===== src/rtl/multi_fade.sv =====
// Multi-channel LED fader: shared prescaler, step counter and PWM counter drive
// per-channel INC/HIGH/DEC/LOW fade states. Optional pause input via MULTI_FADE_PAUSE_EN.
module multi_fade #(
    parameter int NUM_CH           = 3,
    parameter int PWM_INTERVAL     = 1200,
    parameter int INC_DEC_INTERVAL = 10000,
    parameter int INC_DEC_MAX      = 200,
    parameter int INC_DEC_VAL      = PWM_INTERVAL / INC_DEC_MAX,
    parameter logic [2*NUM_CH-1:0] START_STATES = (2*NUM_CH)'(6'b11_10_00),
    localparam int W = $clog2(PWM_INTERVAL)
) (
    input  logic                clk,
    input  logic                rst,
    input  logic [1:0]          mode,
`ifdef MULTI_FADE_PAUSE_EN
    input  logic                pause,
`endif
    output logic [NUM_CH-1:0]   pwm_out,
    output logic [NUM_CH*W-1:0] level,
    output logic                tick
);

    localparam int PSW = $clog2(INC_DEC_INTERVAL + 1);
    localparam int SW  = $clog2(INC_DEC_MAX + 1);

    localparam logic [PSW-1:0] PRESC_LAST = PSW'(INC_DEC_INTERVAL - 1);
    localparam logic [SW-1:0]  STEP_LAST  = SW'(INC_DEC_MAX - 1);
    localparam logic [W-1:0]   PWM_LAST   = W'(PWM_INTERVAL - 1);
    localparam logic [W:0]     LVL_MAX    = (W+1)'(PWM_INTERVAL - 1);
    localparam logic [W:0]     STEP_VAL   = (W+1)'(INC_DEC_VAL);

    localparam logic [1:0] MODE_RUN    = 2'b00;
    localparam logic [1:0] MODE_OFF    = 2'b01;
    localparam logic [1:0] MODE_ON     = 2'b10;

    localparam logic [1:0] ST_INC  = 2'b00;
    localparam logic [1:0] ST_HIGH = 2'b01;
    localparam logic [1:0] ST_DEC  = 2'b10;

    logic [PSW-1:0]      presc;
    logic [SW-1:0]       step_count;
    logic [W-1:0]        pwm_count;
    logic [2*NUM_CH-1:0] state;
    logic [W-1:0]        lvl      [NUM_CH];
    logic [W-1:0]        lvl_next [NUM_CH];
    logic [W:0]          inc_sum  [NUM_CH];
    logic                presc_en;

`ifdef MULTI_FADE_PAUSE_EN
    assign presc_en = ~pause;
`else
    assign presc_en = 1'b1;
`endif

    // Next level for a RUN tick, computed one bit wider so saturation cannot wrap.
    always_comb begin
        for (int i = 0; i < NUM_CH; i++) begin
            inc_sum[i]  = {1'b0, lvl[i]} + STEP_VAL;
            lvl_next[i] = lvl[i];
            case (state[2*i +: 2])
                ST_INC:  lvl_next[i] = (inc_sum[i] > LVL_MAX) ? LVL_MAX[W-1:0] : inc_sum[i][W-1:0];
                ST_HIGH: lvl_next[i] = LVL_MAX[W-1:0];
                ST_DEC:  lvl_next[i] = ({1'b0, lvl[i]} < STEP_VAL) ? '0 : lvl[i] - STEP_VAL[W-1:0];
                default: lvl_next[i] = '0;
            endcase
        end
    end

    always_comb begin
        level = '0;
        for (int i = 0; i < NUM_CH; i++) begin
            level[W*i +: W] = lvl[i];
        end
    end

    always_ff @(posedge clk) begin
        if (rst) begin
            presc      <= '0;
            tick       <= 1'b0;
            step_count <= '0;
            pwm_count  <= '0;
            pwm_out    <= '0;
            state      <= START_STATES;
            for (int i = 0; i < NUM_CH; i++) begin
                lvl[i] <= '0;
            end
        end else begin
            if (presc_en) begin
                tick  <= (presc == PRESC_LAST);
                presc <= (presc == PRESC_LAST) ? '0 : presc + 1'b1;
            end else begin
                tick  <= 1'b0;
            end

            pwm_count <= (pwm_count == PWM_LAST) ? '0 : pwm_count + 1'b1;
            for (int i = 0; i < NUM_CH; i++) begin
                pwm_out[i] <= (pwm_count < lvl[i]);
            end

            // Level update and state advance both read the pre-tick state.
            case (mode)
                MODE_RUN: begin
                    if (tick) begin
                        for (int i = 0; i < NUM_CH; i++) begin
                            lvl[i] <= lvl_next[i];
                        end
                        if (step_count == STEP_LAST) begin
                            step_count <= '0;
                            for (int i = 0; i < NUM_CH; i++) begin
                                state[2*i +: 2] <= state[2*i +: 2] + 2'd1;
                            end
                        end else begin
                            step_count <= step_count + 1'b1;
                        end
                    end
                end
                MODE_OFF: begin
                    step_count <= '0;
                    state      <= START_STATES;
                    for (int i = 0; i < NUM_CH; i++) begin
                        lvl[i] <= '0;
                    end
                end
                MODE_ON: begin
                    step_count <= '0;
                    state      <= START_STATES;
                    for (int i = 0; i < NUM_CH; i++) begin
                        lvl[i] <= LVL_MAX[W-1:0];
                    end
                end
                default: begin
                end
            endcase
        end
    end

endmodule


===== config.mk =====
export PLATFORM = ihp-sg13g2
export DESIGN_NAME = multi_fade
export DESIGN_NICKNAME = d
export VERILOG_FILES = /design/src/rtl/multi_fade.sv
export SDC_FILE = /design/constraint.sdc
export NUM_CORES = 1
export LEC_CHECK = 0
export ABC_AREA = 1
export BUFFER_PORTS_ARGS = -buffer_cell sg13g2_buf_4
export CAP_MARGIN = 5
export CORE_ASPECT_RATIO = 0.9
export CORE_MARGIN = 24
export CORE_UTILIZATION = 62
export CTS_BUF_LIST = sg13g2_buf_2
export DETAILED_ROUTE_END_ITERATION = 10
export GPL_TIMING_DRIVEN = 0
export PLACE_DENSITY = 0.84
export SYNTH_ARGS = -nofsm -noshare
export SYNTH_HDL_FRONTEND = slang
export SYNTH_SLANG_ARGS = --single-unit

===== constraint.sdc =====
create_clock -name clk -period 2.1 [get_ports clk]
set_clock_uncertainty 0.05 [all_clocks]
set_input_delay 0.42 -clock clk [delete_from_list [all_inputs] [get_ports clk]]
set_output_delay 0.42 -clock clk [all_outputs]
set_load 0.02 [all_outputs]

Word-level counts from Yosys, hierarchy flattened
Memory sizes are Yosys's and may differ from the RTL's. Index checks and enable logic that the tools add are counted.

Muxes and demuxes: 36. $lt $le $gt $ge: 9. Equality and inequality tests: 13. Bitwise gates (word level): 9. Add/sub/neg operators: 12. Reduce and logical (&&, ||, !) cells: 10.

Operators by type and width (count): $mux 11 (15); $pmux 11 s3 (3); $add 11x3->12 const B (3); $gt 12x11->1 const B (3); $lt 11x11->1 (3); $lt 11x3->1 const B (3); $sub 11x3->11 const B (3); $mux 8 (2); $pmux 8 s2 (1); $add 14x1->14 const B (1); $eq 14x14->1 const B (1); $mux 1 (12); $mux 6 (2); $pmux 6 s2 (1); $add 11x1->11 const B (1); $eq 11x11->1 const B (1); $or 1x1->1 (9); $add 8x1->8 const B (1); $eq 2x1->1 const B (4); $eq 2x2->1 const B (4); $eq 8x8->1 const B (1); $logic_not 2->1 (4); $add 2x1->2 const B (3); $reduce_or 2->1 (3); 4 further kinds (5).

Bits of input ports: 4. Memory bits (writable): 33. Memories kept: 1. Output and inout port bits: 37. Flip-flop bits (word level): 43.

Memory list: lvl (depth 3, width 11, read ports 3, clocked after memory_dff 0, wr ports 3, line 44) `logic [W-1:0] lvl [NUM_CH];`.

Depth between registers and ports, before layout
Gate-level depths: netlist (run 1). An unclocked memory read counts as a cell.

Depth in word-level cells: 8. Depth in mapped cells: 16. Mapped depth without buffers: 16.

Worst setup path before layout (run 1)
No wires, ideal clock.

Path kind: reg2reg. Start point: mem lvl[0][3] (netlist name). End point: mem lvl[0][0] (netlist name). Data required time: 1934 ps. Data arrival time: 1370 ps. Setup slack: 564 ps. Stages on the path, launching flop included: 14. Cell sequence: dfrbpq_1 -> inv_8 -> nor3_2 -> nand4_1 -> nor2_2 -> xnor2_1 -> nand2_2 -> nand2_2 -> nand3_1 -> nand2_1 -> nand2_1 -> nand2_1 -> nand2_2 -> nand2_1.

RTL lines (line): start, declared (44).

==> results.rst, run 1 <==
.. list-table::
   :header-rows: 1

   * - Metric
     - Value
   * - Status
     - complete, but fails checks
   * - Violations in the final reports
     - fanout limit
   * - Number of stages on the worst setup path
     - 15
   * - WL per Instance
     - 22.4 um
   * - Fin worst setup slack
     - 141 ps
   * - Tmin final
     - 1960 ps
   * - Combinational family with the most area after synthesis
     - simple AND/OR/NAND/NOR gates
   * - CP delay by family, top
     - buffers and inverters
   * - Critical Path AT
     - 2100 ps
   * - Min-Delay Startpoint
     - presc[0]
   * - Actual transition at the worst max-transition pin
     - 302 ps
   * - Number of max-fanout violations in the final report
     - 1
   * - Pre-CTS WS
     - -373 ps
   * - Die boundary height
     - 162 um
   * - Post-Synthesis Cells
     - 690
   * - Bufs on Longest Clock Path
     - 2
   * - Post-place instance area
     - 10,200 um2
   * - Sequential fraction of the synthesis area
     - 0.415
   * - Port buffer count
     - 40
   * - CP cell instances
     - buf_4 > nor2_1 > buf_1 > buf_1 > inv_1 > nor2_1 > nand2_1 > buf_8 > buf_2 > inv_4 > buf_2 > nand3_1 > nor2b_1 > nor2_2 > a22oi_1
   * - Post-synthesis instance area
     - 8970 um2
   * - # nets final
     - 842
   * - Wire length reported by the detailed router
     - 18.8 mm
   * - Congestion Overflow GR
     - 0
   * - Initial antenna violation count
     - 0
   * - Clock latency reported for the late side of the worst-skew pair
     - 330 ps
   * - Tap cell instance count
     - 0
   * - Remaining DRCs
     - 0
   * - Commonest cells post-synth
     - nand2_1 (107), nor2_1 (101), dfrbpq_1 (76), inv_1 (76), o21ai_1 (72)
   * - Share of the synthesized area in compound gates (AO/OA/AOI/OAI)
     - 0.172
   * - Global-route usage over all layers
     - 0.0914
   * - Startpoint kind of the worst setup timing path
     - input pin
   * - Number of setup violations in the final report
     - 0
   * - Hold buffer count at CTS
     - 0
   * - Clock Root Buffer
     - buf_2
   * - Terminus of the critical flop-to-flop path
     - lvl[0][28]
   * - Critical register-to-register path startpoint
     - tick
   * - Final HPWL DP
     - 15.0 mm
   * - Clock transition time at the flip-flop clock pins of the worst setup and hold paths
     - 60 ps
   * - Number of maximum-capacitance constraint violations
     - 0
   * - Total Die Area
     - 28,300 um2
   * - Number of standard-cell rows in the floorplan
     - 29
   * - Kind of critical path
     - in -> reg
   * - Worst min-delay path category
     - reg -> reg
   * - Smallest hold slack
     - 232 ps
   * - WP buf/inv
     - 8
   * - First-pass GRT wire length
     - 30.2 mm
   * - Mux share of post-synthesis cell area
     - 0
   * - Xor/xnor cell area share of the yosys netlist
     - 0.0129
   * - Maximum number of pins on one net before global-route repair
     - 17
   * - Simple-gate share of the synthesized area
     - 0.315
   * - Most area-hungry cell type in the Yosys netlist
     - dfrbpq_1
   * - Cell with the most instances after synthesis
     - nand2_1
   * - Effective utilization at floorplan
     - 0.646
   * - Instance count along the most critical hold path
     - 1
   * - Areal power density over the cells
     - 277 nW/um2
   * - Global placer's final weighted congestion
     - 0.521
   * - Final period util
     - 0.933
   * - Sum of internal, switching and leakage power
     - 0.00288 W
   * - Share of final-layout standard cells stronger than drive strength 1
     - 0.142
   * - Remaining antenna violation count
     - 0
   * - Total non-filler cell area in the finished layout
     - 10,400 um2
   * - CTS HTree Levels
     - 4
   * - DIE WIDTH
     - 175 um
   * - Area fraction of the dominant cell type after synthesis
     - 0.415
   * - Flop2flop setup slack
     - 300 ps
   * - Sink count of the clock tree
     - 76
   * - Setup repair after global routing missed its margin
     - false
   * - Total iterations of the first detailed-routing run
     - 5
   * - Clock tree from TritonCTS
     - built
   * - Kind of capture point of the worst setup path
     - register
   * - Number of vias per cell
     - 5.97
   * - Warning count from the yosys run
     - 1
   * - Highest net fanout along the worst path
     - 8
   * - Number of different library cells in the post-synthesis netlist
     - 32
   * - Via count of the routed design
     - 5,018
   * - Diodes inserted
     - 0
   * - Cells on worst reg2reg path
     - 9
   * - Average cell area after synthesis
     - 13.0 um2
   * - Dominant synthesized flop cell
     - dfrbpq_1
   * - Sink of the worst hold path
     - presc[0]
   * - Final number of hold-violating endpoints
     - 0
   * - Max-slew headroom at the worst pin
     - 0.880
   * - Vias in the first global route
     - 4,749
   * - Largest stage delay on the critical path
     - 180 ps
   * - Total CTS buffers
     - 17
   * - Post-synthesis register bit count
     - 76
   * - Peak VDD IR
     - 5280 uV
   * - Max frequency
     - 511 MHz
   * - Max-slew violations
     - 0
   * - Required arrival time at the worst endpoint
     - 2240 ps
   * - Crit path max-delay cell type
     - buf_1
   * - Synth-to-Final Area Change
     - 15.7%
   * - Placeable core region
     - 13,900 um2
   * - Drt initial violations
     - 343
   * - Top post-synthesis cells by area
     - dfrbpq_1 (42%), nand2_1 (8.7%), nor2_1 (8.2%)
   * - Static Leakage
     - 272 nW
   * - Count of pins on the block boundary
     - 41
[state kept, by name, summed over array words and instances (netlist names)]
register and count:
presc 14, tick 1, pwm_out 3, state 6, pwm_count 11, lvl 33
step_count 8
[per-layer routing]
layer	vias to the layer above	routed length, um	GRT usage
Metal1	2568	-	-
Metal2	2242	9700	0.234
Metal3	208	7970	0.138
Metal4	0	1110	0.00491
Metal5	-	0	0
[cells in the final DEF (no fill, tap or decap), types with 10 or more instances in the layout]
cell type and count:
nor2_1 100, o21ai_1 72, nor2_2 15, inv_2 10, nand2_1 107, inv_1 80
nor3_1 28, buf_2 23, nand2_2 14, tiehi 76, dfrbpq_1 76, a22oi_1 31
a21oi_1 42, buf_1 22, buf_4 41, nand3_1 35
[power breakdown]
| group | total [W] | switching (W) | internal (W) |
|---|---|---|---|
| logic | 0.000361 | 0.000241 | 0.000120 |
| clock network | 0.000486 | 0.000323 | 0.000163 |
| registers | 0.00203 | 0.0000373 | 0.00199 |
| total | 0.00288 | 0.000601 | 0.00228 |
[area by class of cell]
| cell class | instances | area, um2 |
|---|---|---|
| repair buffers | 54 | 688 |
| clock buffers | 17 | 154 |
| flip-flops and latches | 76 | 3720 |
| fillers | 649 | 3510 |
| clock inverters | 4 | 21.8 |
| inverters | 89 | 533 |
| tie cells | 76 | 552 |
| plain buffers | 19 | 216 |
| multi-input cells | 505 | 4490 |
[stage by stage]
stage / util / instances / TNS (ps)
final: 0.747 / 840 / 0
after global routing: 0.747 / 840 / 0
after CTS: 0.747 / 840 / 0
after detailed placement: 0.734 / 819 / -7980
after global placement: 0.727 / 805 / 0
after floorplan: - / 765 / 0
[how the worst max path moves through the flow]
| stage | from | endpoint |
|---|---|---|
| floorplan | lvl[0][3] | lvl[0][0] |
| global placement | mode[0] | lvl[0][20] |
| detailed placement | mode[0] | lvl[0][28] |
| CTS | mode[0] | lvl[0][16] |
| global route | mode[0] | lvl[0][24] |
| finish | mode[0] | lvl[0][16] |
[logic make-up (layout without fill, tap and decap cells)]
kind of cell | count (synthesis) | in the layout
AND/OR/NAND/NOR | 339 | 339
AO/OA/AOI/OAI | 158 | 158
buffers and inverters | 108 | 183
flip-flops | 76 | 76
XOR/XNOR | 8 | 8
other | 1 | 76
[timing repair]
item	4_1_cts	5_1_grt
gates resized for setup	1	3
setup buffers	0	0
setup endpoints to repair	6	22
gates cloned	0	0
Power figures use the tool's default switching activity.
==> run 2, diff against run 1 <==
RECOVER_POWER = 100   (was not set)
==> run 2 against run 1 <==
Net effect: routed wire length increased by 0.23%; utilization fell by 2.3 points; via count up 0.72%; critical endpoint is now lvl[0][28]; setup slack lost 2.1 ps; flip-flop and latch count did not move; first-iteration DRC count rose by 2.6%; maximum frequency decreased by 0.11%; non-clock buffer count is the same; sequential share of layout area grew 1.1 points; highest routed layer is now Metal5; global-route usage stayed put; final cell count is the same; critical path depth did not move; the run still ends with fanout limit unresolved.
==> results.rst, run 2 (synthesized netlist as in run 1, its figures left out) <==
.. list-table::
   :header-rows: 1

   * - Metric
     - Value
   * - Setup Buffers After CTS
     - 0 (unchanged)
   * - Largest stage delay on the critical path
     - 220 ps (+40 ps)
   * - Placeable core region
     - 13,900 um2 (unchanged)
   * - Tmin final
     - 1960 ps (+2.15 ps)
   * - Final HPWL DP
     - 15.0 mm (unchanged)
   * - Post-layout instance count excluding filler cells
     - 840 (unchanged)
   * - Required arrival time at the worst endpoint
     - 2230 ps (about the same)
   * - Vias in the first global route
     - 4,749 (unchanged)
   * - Startpoint kind of the worst setup timing path
     - input pin
   * - # nets final
     - 842 (unchanged)
   * - Max-slew headroom at the worst pin
     - 0.873 (-0.00618)
   * - Max-slew violations
     - 0 (unchanged)
   * - WL per Instance
     - 22.4 um (+0.23%)
   * - Max frequency
     - 510 MHz (-0.11%)
   * - Sink count of the clock tree
     - 76 (unchanged)
   * - Share of power burned in registers
     - 0.710 (+0.005)
   * - First-pass GRT wire length
     - 30.2 mm (unchanged)
   * - CP cell instances
     - buf_4 > nor2_1 > buf_1 > buf_1 > inv_1 > nor2_1 > nand2_1 > buf_2 > buf_2 > inv_4 > buf_2 > buf_1 > buf_1 > nand2_1 > o21ai_1
   * - Congestion Overflow GR
     - 0 (unchanged)
   * - Internal power
     - 0.00225 W (-0.98%)
   * - Number of setup violations in the final report
     - 0 (unchanged)
   * - Clock Root Buffer
     - buf_2
   * - Violations in the final reports
     - fanout limit
   * - Die boundary height
     - 162 um (unchanged)
   * - Final period util
     - 0.934 (+0.00102)
   * - Commonest non-fill, non-tap cells in the layout
     - nand2_1 (109), nor2_1 (102), inv_1 (83)
   * - Number of standard-cell rows in the floorplan
     - 29 (unchanged)
   * - Clock latency reported for the late side of the worst-skew pair
     - 330 ps (about the same)
   * - Placed Cells incl. Taps
     - 819 (unchanged)
   * - Critical Path AT
     - 2100 ps (about the same)
   * - Setup repair after global routing missed its margin
     - false
   * - Kind of critical path
     - in -> reg
   * - Global-route usage over all layers
     - 0.0914 (unchanged)
   * - Wire length reported by the detailed router
     - 18.8 mm (+0.23%)
   * - Worst min-delay path category
     - reg -> reg
   * - Effective utilization at floorplan
     - 0.646 (unchanged)
   * - Clock transition time at the flip-flop clock pins of the worst setup and hold paths
     - 70 ps (about the same)
   * - Comb pwr share
     - 0.119 (-0.007)
   * - Clock tree from TritonCTS
     - built
   * - Clock Power Share
     - 0.171 (+0.002)
   * - Static Leakage
     - 278 nW (+2.1%)
   * - Remaining DRCs
     - 0 (unchanged)
   * - Total iterations of the first detailed-routing run
     - 4 (-1)
   * - Initial antenna violation count
     - 0 (unchanged)
   * - Drt initial violations
     - 352 (+2.6%)
   * - DIE WIDTH
     - 175 um (unchanged)
   * - Share of final-layout standard cells stronger than drive strength 1
     - 0.0810 (-0.0607)
   * - Actual transition at the worst max-transition pin
     - 317 ps (+15.5 ps)
   * - Peak VDD IR
     - 7290 uV (+38%)
   * - Synth-to-Final Area Change
     - 12.2%
   * - Cell occurring most often along the worst timing path
     - buf_1
   * - Flip-flop count of the largest register after layout
     - 33 (unchanged)
   * - Final number of hold-violating endpoints
     - 0 (unchanged)
   * - Via count of the routed design
     - 5,054 (+0.72%)
   * - Metal3 Routed Length
     - 7.96 mm (about the same)
   * - Areal power density over the cells
     - 284 nW/um2 (+2.3%)
   * - Tap cell instance count
     - 0 (unchanged)
   * - Switching part of the total
     - 0.210 (+0.00128)
   * - Sw power
     - 0.000600 W (-0.21%)
   * - Number of vias per cell
     - 6.02 (+0.72%)
   * - Metal2 WL
     - 9.50 mm (-2.1%)
   * - Crit path max-delay cell type
     - buf_1
   * - Number of max-fanout violations in the final report
     - 1 (unchanged)
   * - CP delay by family, top
     - buffers and inverters
   * - Diodes inserted
     - 0 (unchanged)
   * - Regs by FF count
     - lvl: 33 flops, presc: 14 flops, pwm_count: 11 flops
   * - Bufs on Longest Clock Path
     - 2 (unchanged)
   * - Routed wl Metal4
     - 1.34 mm (+21%)
   * - Maximum number of pins on one net before global-route repair
     - 17 (unchanged)
   * - Total Die Area
     - 28,300 um2 (unchanged)
   * - Remaining antenna violation count
     - 0 (unchanged)
   * - Total CTS buffers
     - 17 (unchanged)
   * - Number of maximum-capacitance constraint violations
     - 0 (unchanged)
   * - Kind of capture point of the worst setup path
     - register
   * - CTS HTree Levels
     - 4 (unchanged)
   * - Status
     - complete, but fails checks
   * - Global placer's final weighted congestion
     - 0.521 (unchanged)
   * - Top register by number of flip-flops
     - lvl
   * - Count of pins on the block boundary
     - 41 (unchanged)
   * - Smallest hold slack
     - 233 ps (+1.13 ps)
   * - WP buf/inv
     - 10 (+2)
   * - Port buffer count
     - 40 (unchanged)
   * - Most frequent standard cell in the layout excluding fill and tap cells
     - nand2_1
   * - Highest net fanout along the worst path
     - 8 (unchanged)
run 2: metal layers:
layer / global-route usage / vias up / part of all wire
Metal1: - / 2567 / -
Metal2: 0.234 / 2259 / 0.50
Metal3: 0.138 / 226 / 0.42
Metal4: 0.00491 / 2 / 0.071
Metal5: 0 / - / 0.0011
run 2: final cells by class:
type	count	area, um2
sequential	76	3720
fill	691	3830
clock inverter	4	21.8
inverter	89	528
timing repair buffer	54	417
clock buffer	17	154
multi-input combinational	505	4470
buffer	19	198
tie	76	552
run 2: what timing repair did:
item                                    CTS  global route
endpoints found under the setup margin    6            22
hold endpoints to repair                  0             0
resized for setup                         1             3
hold buffers                              0             0
pin swaps                                 0             0
run 2: worst paths after layout:
kind / start / endpoint / slack, ps / cells past startpoint
worst min-delay path: presc[0] / presc[0] / 230 / 1
worst max register to register: tick / lvl[0][28] / 220 / 9
worst max-delay path: mode[0] / lvl[0][28] / 140 / 15
worst min register to register: presc[0] / presc[0] / 230 / 1
run 2: power groups by stage:
stage | clock [W] | sequential (W) | combinational (W)
finish | 0.000488 | 0.00203 | 0.000339
global route | 0.000561 | 0.00203 | 0.000379
CTS | 0.000499 | 0.00203 | 0.000354
detailed placement | 0 | 0.00207 | 0.000353
global placement | 0 | 0.00206 | 0.000336
floorplan | 0 | 0.00207 | 0.000217
run 2: through the flow:
| step | power, W | setup WS [ps] | util | TNS [ps] | area, um2 |
|---|---|---|---|---|---|
| CTS | 0.00288 | 11.9 | 0.747 | 0 | 10400 |
| global placement | 0.00240 | 126 | 0.727 | 0 | 10100 |
| finish | 0.00285 | 139 | 0.724 | 0 | 10100 |
| global route | 0.00297 | 8.73 | 0.724 | 0 | 10100 |
| detailed placement | 0.00242 | -373 | 0.734 | -7980 | 10200 |
| floorplan | 0.00229 | 564 | - | 0 | 9510 |
==> run 3, diff against run 2 <==
PLACE_DENSITY = not set   (was 0.84)
PLACE_DENSITY_LB_ADDON = 0.12   (was not set)
clock period = 2.2 ns   (was 2.1 ns; I/O delays follow)
==> run 3 against run 2 <==
Net effect: the run still ends with fanout limit unresolved; largest cell class unchanged; final cell count unchanged; power decreased by 4.3%; flip-flop and latch count unchanged; combinational power decreased by 4%; critical path depth unchanged; clock power decreased by 3%; non-clock buffer count unchanged; critical path type unchanged.
==> results.rst, run 3 (synthesized netlist as in run 1, its figures left out) <==
.. list-table::
   :header-rows: 1

   * - Metric
     - Value
   * - Clock tree from TritonCTS
     - built
   * - CP delay by family, top
     - buffers and inverters
   * - Sink count of the clock tree
     - 76 (unchanged)
   * - Effective utilization at floorplan
     - 0.646 (unchanged)
   * - Tmin final
     - 2040 ps
   * - Setup repair after global routing missed its margin
     - false
   * - Smallest hold slack
     - 229 ps (-3.43 ps)
   * - # nets final
     - 842 (unchanged)
   * - Number of standard-cell rows in the floorplan
     - 29 (unchanged)
   * - Timing endpoint of the critical path
     - lvl[0][31]
   * - First-pass GRT wire length
     - 30.8 mm (+1.9%)
   * - Regs by FF count
     - lvl: 33 flops, presc: 14 flops, pwm_count: 11 flops
   * - Synth-to-Final Area Change
     - 12.2% (about the same)
   * - Uppermost layer routed
     - Metal5
   * - Critical Path AT
     - 2180 ps (+80 ps)
   * - DIE WIDTH
     - 175 um (unchanged)
   * - Drt initial violations
     - 413 (+17%)
   * - Switching part of the total
     - 0.213 (+0.00274)
   * - Max-slew violations
     - 0 (unchanged)
   * - Actual transition at the worst max-transition pin
     - 357 ps (+40.1 ps)
   * - Final number of hold-violating endpoints
     - 0 (unchanged)
   * - Clock Root Buffer
     - buf_2
   * - Largest stage delay on the critical path
     - 230 ps (about the same)
   * - Most frequent standard cell in the layout excluding fill and tap cells
     - nand2_1
   * - Total Die Area
     - 28,300 um2 (unchanged)
   * - Worst min-delay path category
     - reg -> reg
   * - Global-route usage over all layers
     - 0.0928 (+0.00149)
   * - Highest net fanout along the worst path
     - 8 (unchanged)
   * - Flop2flop setup slack
     - 190 ps (-30 ps)
   * - Vias in the first global route
     - 4,807 (+1.2%)
   * - Kind of capture point of the worst setup path
     - register
   * - Remaining antenna violation count
     - 0 (unchanged)
   * - Hold buffer count at CTS
     - 0 (unchanged)
   * - Initial antenna violation count
     - 0 (unchanged)
   * - Commonest non-fill, non-tap cells in the layout
     - nand2_1 (108), nor2_1 (103), inv_1 (82)
   * - Post-layout instance count excluding filler cells
     - 840 (unchanged)
   * - Metal2 WL
     - 9.18 mm (-3.4%)
   * - Global placer's final weighted congestion
     - 0.536 (+3.0%)
   * - Number of max-fanout violations in the final report
     - 1 (unchanged)
   * - WP buf/inv
     - 10 (unchanged)
   * - Maximum number of pins on one net before global-route repair
     - 17 (unchanged)
   * - Status
     - complete, but fails checks
   * - Number of stages on the worst setup path
     - 15 (unchanged)
   * - Internal power
     - 0.00215 W (-4.6%)
   * - Port buffer count
     - 40 (unchanged)
   * - Cells on worst reg2reg path
     - 9 (unchanged)
   * - Placed Cells incl. Taps
     - 819 (unchanged)
   * - Final HPWL DP
     - 15.4 mm (+2.4%)
   * - Number of maximum-capacitance constraint violations
     - 0 (unchanged)
   * - Tap cell instance count
     - 0 (unchanged)
   * - Total iterations of the first detailed-routing run
     - 4 (unchanged)
   * - Bufs on Longest Clock Path
     - 2 (unchanged)
   * - Wire length reported by the detailed router
     - 19.1 mm (+1.5%)
   * - Max-slew headroom at the worst pin
     - 0.857 (-0.0160)
   * - Number of setup violations in the final report
     - 0 (unchanged)
   * - Clock latency reported for the late side of the worst-skew pair
     - 340 ps (about the same)
   * - Critical register-to-register path startpoint
     - tick
   * - WL per Instance
     - 22.7 um (+1.5%)
   * - CTS HTree Levels
     - 4 (unchanged)
   * - Diodes inserted
     - 0 (unchanged)
   * - Share of power burned in registers
     - 0.708 (-0.002)
   * - Terminus of the critical flop-to-flop path
     - lvl[0][30]
   * - Crit path max-delay cell type
     - buf_1
   * - Sw power
     - 0.000582 W (-3.0%)
   * - Metal3 Routed Length
     - 8.44 mm (+6.0%)
   * - Startpoint kind of the worst setup timing path
     - input pin
   * - Static Leakage
     - 272 nW (-2.0%)
   * - Flip-flop count of the largest register after layout
     - 33 (unchanged)
   * - Clock transition time at the flip-flop clock pins of the worst setup and hold paths
     - 70 ps (about the same)
   * - Count of pins on the block boundary
     - 41 (unchanged)
   * - CP cell instances
     - buf_4 > nor2_1 > buf_1 > buf_1 > inv_1 > nor2_1 > nand2_1 > buf_8 > buf_1 > inv_4 > buf_2 > buf_1 > buf_1 > nand2_1 > o21ai_1
   * - Max frequency
     - 491 MHz
   * - Violations in the final reports
     - fanout limit
   * - Top register by number of flip-flops
     - lvl
   * - Clock Power Share
     - 0.173 (+0.002)
   * - Routed wl Metal4
     - 1.46 mm (+9.2%)
   * - Final period util
     - 0.926
   * - Areal power density over the cells
     - 272 nW/um2 (-4.3%)
   * - Cell occurring most often along the worst timing path
     - buf_1
   * - Congestion Overflow GR
     - 0 (unchanged)
   * - Share of final-layout standard cells stronger than drive strength 1
     - 0.0798 (-0.00119)
   * - Worst setup startpoint
     - mode[1]
   * - Number of vias per cell
     - 6.22 (+3.4%)
   * - Kind of critical path
     - in -> reg
   * - Required arrival time at the worst endpoint
     - 2350 ps (+120 ps)
   * - Fillcell total
     - 715 (+3.5%)
   * - Via count of the routed design
     - 5,224 (+3.4%)
   * - Placeable core region
     - 13,900 um2 (unchanged)
   * - Remaining DRCs
     - 0 (unchanged)
   * - Peak VDD IR
     - 4900 uV (-33%)
   * - Total CTS buffers
     - 17 (unchanged)
   * - Comb pwr share
     - 0.119 (about the same)
   * - Die boundary height
     - 162 um (unchanged)
[run 3: area by class of cell]
cell class	count	area [um2]	area share
clock inverters	4	21.8	0.00216
plain buffers	19	207	0.0206
flip-flops and latches	76	3720	0.370
inverters	89	530	0.0527
multi-input cells	505	4460	0.444
repair buffers	54	408	0.0406
tie cells	76	552	0.0548
clock buffers	17	154	0.0153
[run 3: power by group through the flow]
| stage | Combinational [W] | Clock [W] | Sequential [W] |
|---|---|---|---|
| after global placement | 0.000319 | 0 | 0.00197 |
| after global routing | 0.000362 | 0.000540 | 0.00193 |
| final | 0.000324 | 0.000474 | 0.00193 |
| after floorplan | 0.000207 | 0 | 0.00198 |
| after detailed placement | 0.000337 | 0 | 0.00197 |
| after CTS | 0.000339 | 0.000482 | 0.00194 |
[run 3: through the flow]
step	total power (W)	setup TNS, ps	worst slack [ps]	utilization	cell area (um2)
floorplan	0.00219	0	664	-	9510
global placement	0.00229	0	197	0.727	10100
detailed placement	0.00231	-4750	-256	0.734	10200
CTS	0.00276	0	99.3	0.747	10400
global route	0.00284	0	26.8	0.724	10100
finish	0.00273	0	163	0.724	10100
[run 3: repair_timing]
action,CTS,global route
setup endpoints to repair,0,10
gates resized for setup,0,1
setup buffers,0,0
[run 3: how the worst min path moves through the flow]
stage                          end      from  cells past startpoint  slack (ps)
after floorplan           presc[0]  presc[0]                      1         190
final                     presc[0]  presc[0]                      1         230
after global placement    presc[0]  presc[0]                      1         210
after global routing      presc[0]  presc[0]                      1         250
after detailed placement  presc[0]  presc[0]                      1         210
after CTS                 presc[0]  presc[0]                      1         230
[run 3: routing by layer]
layer,track usage,vias to the layer above
Metal1,-,2577
Metal2,0.232,2349
Metal3,0.146,294
Metal4,0.00396,4
Metal5,0,-
